`src/rtl/cpu_pkg.sv`:
```
// Shared opcode encodings and word width for the mini-CPU datapath.
// Constants only; no logic, no latency, no backpressure.
package cpu_pkg;

   localparam int WORD_W = 32;

   localparam logic [4:0] OP_ADD  = 5'b00000;
   localparam logic [4:0] OP_SUB  = 5'b00001;
   localparam logic [4:0] OP_AND  = 5'b00010;
   localparam logic [4:0] OP_OR   = 5'b00011;
   localparam logic [4:0] OP_SHR  = 5'b00100;
   localparam logic [4:0] OP_SHRA = 5'b00101;
   localparam logic [4:0] OP_SHL  = 5'b00110;
   localparam logic [4:0] OP_ROR  = 5'b00111;
   localparam logic [4:0] OP_ROL  = 5'b01000;
   localparam logic [4:0] OP_MUL  = 5'b01001;
   localparam logic [4:0] OP_DIV  = 5'b01010;
   localparam logic [4:0] OP_NEG  = 5'b01011;
   localparam logic [4:0] OP_NOT  = 5'b01100;

endpackage

```
`src/rtl/cpu_alu.sv`:
```
// ALU, A = Y and B = bus, 64-bit {hi, lo} result; purely combinational, no backpressure.
// DATAPATH_MULDIV_EN adds the signed multiplier/divider; otherwise mul/div return 0.
module cpu_alu
   import cpu_pkg::*;
(
   input  logic [WORD_W-1:0]   a,
   input  logic [WORD_W-1:0]   b,
   input  logic [4:0]          op,
   output logic [2*WORD_W-1:0] result
);

   logic [4:0]          sh;
   logic [2*WORD_W-1:0] rot_r;
   logic [2*WORD_W-1:0] rot_l;

   // Rotating a doubled word turns rotates into plain shifts.
   assign sh    = b[4:0];
   assign rot_r = {a, a} >> sh;
   assign rot_l = {a, a} << sh;

`ifdef DATAPATH_MULDIV_EN
   logic signed [2*WORD_W-1:0] prod;
   logic        [WORD_W-1:0]   divisor;
   logic signed [WORD_W-1:0]   quo;
   logic signed [WORD_W-1:0]   rem;

   assign prod    = $signed({{WORD_W{a[WORD_W-1]}}, a}) * $signed({{WORD_W{b[WORD_W-1]}}, b});
   assign divisor = (b == '0) ? {{(WORD_W-1){1'b0}}, 1'b1} : b;
   assign quo     = $signed(a) / $signed(divisor);
   assign rem     = $signed(a) % $signed(divisor);
`endif

   always_comb begin
      result = '0;
      case (op)
         OP_ADD:  result[WORD_W-1:0] = a + b;
         OP_SUB:  result[WORD_W-1:0] = a - b;
         OP_AND:  result[WORD_W-1:0] = a & b;
         OP_OR:   result[WORD_W-1:0] = a | b;
         OP_SHR:  result[WORD_W-1:0] = a >> sh;
         OP_SHRA: result[WORD_W-1:0] = $signed(a) >>> sh;
         OP_SHL:  result[WORD_W-1:0] = a << sh;
         OP_ROR:  result[WORD_W-1:0] = rot_r[WORD_W-1:0];
         OP_ROL:  result[WORD_W-1:0] = rot_l[2*WORD_W-1:WORD_W];
`ifdef DATAPATH_MULDIV_EN
         OP_MUL:  result = prod;
         OP_DIV: begin
            if (b == '0) result = {a, {WORD_W{1'b1}}};
            else         result = {rem, quo};
         end
`endif
         OP_NEG:  result[WORD_W-1:0] = '0 - b;
         OP_NOT:  result[WORD_W-1:0] = ~b;
         default: result = '0;
      endcase
   end

endmodule

```
`src/rtl/cpu_data_path.sv`:
```
// Single-bus 32-bit datapath: registers load from the bus (or ALU for Z) in one cycle; no backpressure.
// Optional signed mul/div enabled by DATAPATH_MULDIV_EN (see cpu_alu).
module cpu_data_path
   import cpu_pkg::*;
(
   input  logic        Clock,
   input  logic        clear,
   input  logic        Read,
   input  logic [4:0]  op,
   input  logic [31:0] Mdatain,
   input  logic        R0out,  input logic R1out,  input logic R2out,  input logic R3out,
   input  logic        R4out,  input logic R5out,  input logic R6out,  input logic R7out,
   input  logic        R8out,  input logic R9out,  input logic R10out, input logic R11out,
   input  logic        R12out, input logic R13out, input logic R14out, input logic R15out,
   input  logic        HIout,
   input  logic        LOout,
   input  logic        Zhighout,
   input  logic        Zlowout,
   input  logic        PCout,
   input  logic        MDRout,
   input  logic        InPortout,
   input  logic        Yout,
   input  logic        R0in,  input logic R1in,  input logic R2in,  input logic R3in,
   input  logic        R4in,  input logic R5in,  input logic R6in,  input logic R7in,
   input  logic        R8in,  input logic R9in,  input logic R10in, input logic R11in,
   input  logic        R12in, input logic R13in, input logic R14in, input logic R15in,
   input  logic        HIin,
   input  logic        LOin,
   input  logic        ZHighin,
   input  logic        Zlowin,
   input  logic        IncPC,
   input  logic        MDRin,
   input  logic        InPortin,
   input  logic        Yin,
   output logic [31:0] BusOut,
   output logic [31:0] mdrData,
   output logic [31:0] BusMuxInR0,
   output logic [31:0] BusMuxInR1,
   output logic [31:0] BusMuxInR2,
   output logic [31:0] BusMuxInYOut,
   output logic [31:0] BusMuxInHI,
   output logic [31:0] BusMuxInLO
);

   logic [15:0]         r_out;
   logic [15:0]         r_in;
   logic [WORD_W-1:0]   gpr [16];
   logic [WORD_W-1:0]   hi, lo, z_high, z_low, pc, mdr, in_port, y;
   logic [WORD_W-1:0]   bus;
   logic [2*WORD_W-1:0] alu_res;

   assign r_out = {R15out, R14out, R13out, R12out, R11out, R10out, R9out, R8out,
                   R7out,  R6out,  R5out,  R4out,  R3out,  R2out,  R1out, R0out};
   assign r_in  = {R15in, R14in, R13in, R12in, R11in, R10in, R9in, R8in,
                   R7in,  R6in,  R5in,  R4in,  R3in,  R2in,  R1in, R0in};

   // Lowest-priority source is assigned first so that later hits override: R0 wins last.
   always_comb begin
      bus = '0;
      if (Yout)      bus = y;
      if (InPortout) bus = in_port;
      if (MDRout)    bus = mdr;
      if (PCout)     bus = pc;
      if (Zlowout)   bus = z_low;
      if (Zhighout)  bus = z_high;
      if (LOout)     bus = lo;
      if (HIout)     bus = hi;
      for (int i = 15; i >= 0; i--) begin
         if (r_out[i]) bus = gpr[i];
      end
   end

   cpu_alu u_alu (
      .a      (y),
      .b      (bus),
      .op     (op),
      .result (alu_res)
   );

   always_ff @(posedge Clock or negedge clear) begin
      if (!clear) begin
         for (int i = 0; i < 16; i++) gpr[i] <= '0;
         hi      <= '0;
         lo      <= '0;
         z_high  <= '0;
         z_low   <= '0;
         pc      <= '0;
         mdr     <= '0;
         in_port <= '0;
         y       <= '0;
      end else begin
         for (int i = 0; i < 16; i++) begin
            if (r_in[i]) gpr[i] <= bus;
         end
         if (HIin)     hi      <= bus;
         if (LOin)     lo      <= bus;
         if (ZHighin)  z_high  <= alu_res[2*WORD_W-1:WORD_W];
         if (Zlowin)   z_low   <= alu_res[WORD_W-1:0];
         if (IncPC)    pc      <= pc + 32'd1;
         if (MDRin)    mdr     <= Read ? Mdatain : bus;
         if (InPortin) in_port <= bus;
         if (Yin)      y       <= bus;
      end
   end

   assign BusOut       = bus;
   assign mdrData      = mdr;
   assign BusMuxInR0   = gpr[0];
   assign BusMuxInR1   = gpr[1];
   assign BusMuxInR2   = gpr[2];
   assign BusMuxInYOut = y;
   assign BusMuxInHI   = hi;
   assign BusMuxInLO   = lo;

endmodule

```
`config.mk`:
```
export PLATFORM = asap7
export DESIGN_NAME = cpu_data_path
export DESIGN_NICKNAME = d
export VERILOG_FILES = /design/src/rtl/cpu_pkg.sv /design/src/rtl/cpu_alu.sv /design/src/rtl/cpu_data_path.sv
export SDC_FILE = /design/constraint.sdc
export NUM_CORES = 2
export LEC_CHECK = 0
export BUFFER_PORTS_ARGS = -buffer_cell BUFx2_ASAP7_75t_R
export CORE_MARGIN = 1.2
export CORE_UTILIZATION = 60
export CORNER = BC
export DETAILED_ROUTE_END_ITERATION = 10
export PLACE_DENSITY_LB_ADDON = 0.05
export SYNTH_ARGS = -nofsm -noshare
export SYNTH_HDL_FRONTEND = slang
export SYNTH_SLANG_ARGS = --single-unit
```
`constraint.sdc`:
```
# times in ps, capacitances in fF
create_clock -name Clock -period 820 [get_ports Clock]
set_input_delay 164 -clock Clock [delete_from_list [all_inputs] [get_ports Clock]]
set_output_delay 164 -clock Clock [all_outputs]
set_load 2 [all_outputs]
```
==> summary.txt <==
Run status
  • Outcome: finished with violations
  • Failing checks: max-slew violations

Layout
  • Nets: 6636
  • Share of post-route cells with drive strength above 1: around a third
  • Fill cell count: between 7000 and 8000
  • Synth-to-Final Area Change: 6.99%
  • FF+latch area: around 280 um2
  • Fin util: 65.1%
  • Post-route cell area: slightly above 800 um2
  • Multi-input logic area: 426 um2
  • Ant. Diodes: 0
  • Fin cells: slightly below 7000

Critical path
  • Critical Path Max Stage Delay: 58 ps
  • Crit path top cell by count: AO21x1
  • Crit Path Category: input port to output pin
  • Critical R2R Launch: BusMuxInYOut[1]
  • CP Cell Sequence: BUFx2, INVx1, BUFx3, OR3x1, OA21x2, OA211x2, AO221x1, AO221x1, AO21x1, AO21x1, AO21x1, INVx1, BUFx2
  • CP max-delay cell: INVx1
  • Worst setup EP type: output pin
  • Arr. time, crit path: slightly below 600 ps
  • Crit Path Max Fanout: 17
  • CP Launch Point: R14out
  • Crit start category: input port
  • Worst endpoint required time: between 600 and 700 ps

Timing
  • WHS: about 40 ps
  • Least-Margin Pin Slew: approximately 320 ps
  • Relative slew margins: -1.12%
  • Final Max Tran Viols: 12
  • Clk_skew: 10.9 ps
  • Setup TNS: 0 ps
  • Min Clock Period, post-route: between 700 and 800 ps
  • RSZ-0062 raised after global routing: false
  • Final setup vio count: 0
  • Final hold violation count: 0
  • Final Cycle Share: roughly nine tenths
  • Fmax achieved: 1330 MHz
  • Setup WS post-layout: approximately 70 ps

Job
  • Max-cap violations: 0

Route
  • WL/cell: around 3.8 um
  • Routed length on M3: ~12000 um
  • Vias: ~64000
  • Vias per cell: roughly 9.3
  • Final antenna-violating net count: 0
  • Highest metal used: M7
  • Iteration-0 DRC Markers: ~2200
  • M4 wire len: around 5000 um
  • Drt pass-1 iters: 7
  • Routed WL: about 26000 um
  • DRC: 0
  • M2 wire length: between 7000 and 8000 um

Clock tree
  • PostCTS Resize Cnt: 0
  • Clk Latency, worst-skew pair: 82 ps
  • Sink Count: 736
  • Clock slew at reported path FFs: about 13 ps
  • Num CTS Buffers: 40
  • CTS Hold Bufs: 0
  • Root Driver: BUFx8
  • Clk buf depth: 3
  • CTS tree: built
  • CTS H-tree depth: 2
  • Post-CTS Setup Bufs: 0

Synthesis
  • Seq/Total Area, Yosys: 36.3%
  • Syn avg cell area: around 0.13 um2
  • Netlist Area Pre-Place: slightly below 800 um2
  • Synth top area cells: DFFASRHQNx1 (36%), OA21x2 (11%), NAND2x1 (7.6%)
  • Post-synth top area share: about 36%
  • Yosys cell types: between 50 and 60
  • Seq cells post-synth: about 740
  • Asr flop ratio synth: between 90% and 100%
  • Synthesized instance count: just under 6000
  • Main synth FF type: DFFASRHQNx1
  • YS warnings: 1
  • Top-count cell post-synth: OA21x2
  • Synth cell count leaders: OA21x2 (837), DFFASRHQNx1 (736), NAND2x1 (667)
  • Cell taking the most area after synthesis: DFFASRHQNx1

Power
  • Leakage: 436 nW
  • Pwr Density: about 6400 nW/um2
  • Power Total: between 5 and 6 mW
  • VDD IR max: between 2 and 2.5 mV

Floorplan
  • Die Y-Extent: 38.2 um
  • Starting density of the core: between 60% and 70%
  • Die Width: roughly 38 um
  • Die ar.: 1460 um2
  • Ports: between 300 and 400
  • Row cnt: between 100 and 150
  • Core area: about 1300 um2

GRT
  • Total grt overflow: 0
  • First-pass GRT wire length: 35700 um
  • Vias in the first global route: around 52000
  • GRT Total Usage: between 20% and 30%
  • Pin count of the biggest net entering global routing: about 120

Min path
  • Type of the tightest min-delay check: register to register
  • HP Start: mdrData[31]

Placement
  • Placement Cell Area: around 800 um2
  • Hpwl dp: ~19000 um
  • Post-Place Cells: 6831
  • Placer Congestion: approximately 0.7
  • Port bufs: roughly 340
  • Dpl ws: 68.8 ps
## registers in the layout, summed over array words and instances, names as in the netlist
register and cells:
in_port 32, pc 32, BusMuxInLO 32, BusMuxInR1 32, mdrData 32, z_low 32
BusMuxInR2 32, BusMuxInR0 32, BusMuxInHI 32, BusMuxInYOut 32, gpr 416
## worst max-delay path: cells and delay by family
family	cells	cell delay, ps
simple gates	1	22
buf+inv	5	202
compound gates	7	173
## cell type report
type / instances / share of cell area [%]
Tie cell: 736 / 3.92
Clock inverter: 7 / 0.137
Inverter: 412 / 2.23
Multi-Input combinational cell: 4129 / 51.8
Timing Repair Buffer: 491 / 4.77
Clock buffer: 66 / 2.01
Sequential cell: 736 / 33.9
Tap cell: 328 / 1.16
## where the power goes
| group | switching (mW) | internal, mW |
|---|---|---|
| logic | 1.33 | 1.13 |
| registers | 0.233 | 1.50 |
| clock network | 0.506 | 0.569 |
| total | 2.07 | 3.20 |
## cell families after synthesis
kind of cell	count (synthesis)	synth area share (%)
AO/OA/AOI/OAI	2246	32.0
XOR/XNOR	140	2.92
adder cells (fa/ha/maj)	43	0.754
buffers and inverters	1019	8.24
flip-flops	736	36.3
other	1	0.00569
AND/OR/NAND/NOR	1700	19.7
## metal layers
layer	up-vias	GRT usage [%]
M5	65	5.47
M4	889	9.77
M2	35100	44.2
M1	21000	-
M6	14	0.166
M7	-	0.309
M3	7166	41.5
## placed cells by master, fill, tap and decap left out, types with 132 or more instances in the layout
cell type / netlist / layout
OA21x2: 837 / 837
OA211x2: 246 / 246
NOR2x1: 258 / 258
BUFx3: 17 / 132
TIEHIx1: 1 / 736
AO221x1: 171 / 171
INVx1: 398 / 395
AND3x1: 132 / 132
AND2x2: 205 / 205
AO21x1: 620 / 619
OR3x1: 253 / 253
NAND2x1: 667 / 667
DFFASRHQNx1: 736 / 736
BUFx2: 582 / 350
## worst paths after layout
path                                  end  slack [ps]  cells past startpoint
hold reg to reg               mdrData[31]          40                      1
max in group asynchronous  BusMuxInHI[15]         500                      3
setup / recovery                BusOut[9]          70                     13
min in group asynchronous   BusMuxInR0[4]          86                      1
hold / removal                mdrData[31]          40                      1
setup reg to reg                z_low[25]         163                     20
Note: power is estimated with default switching activity, not from simulation.
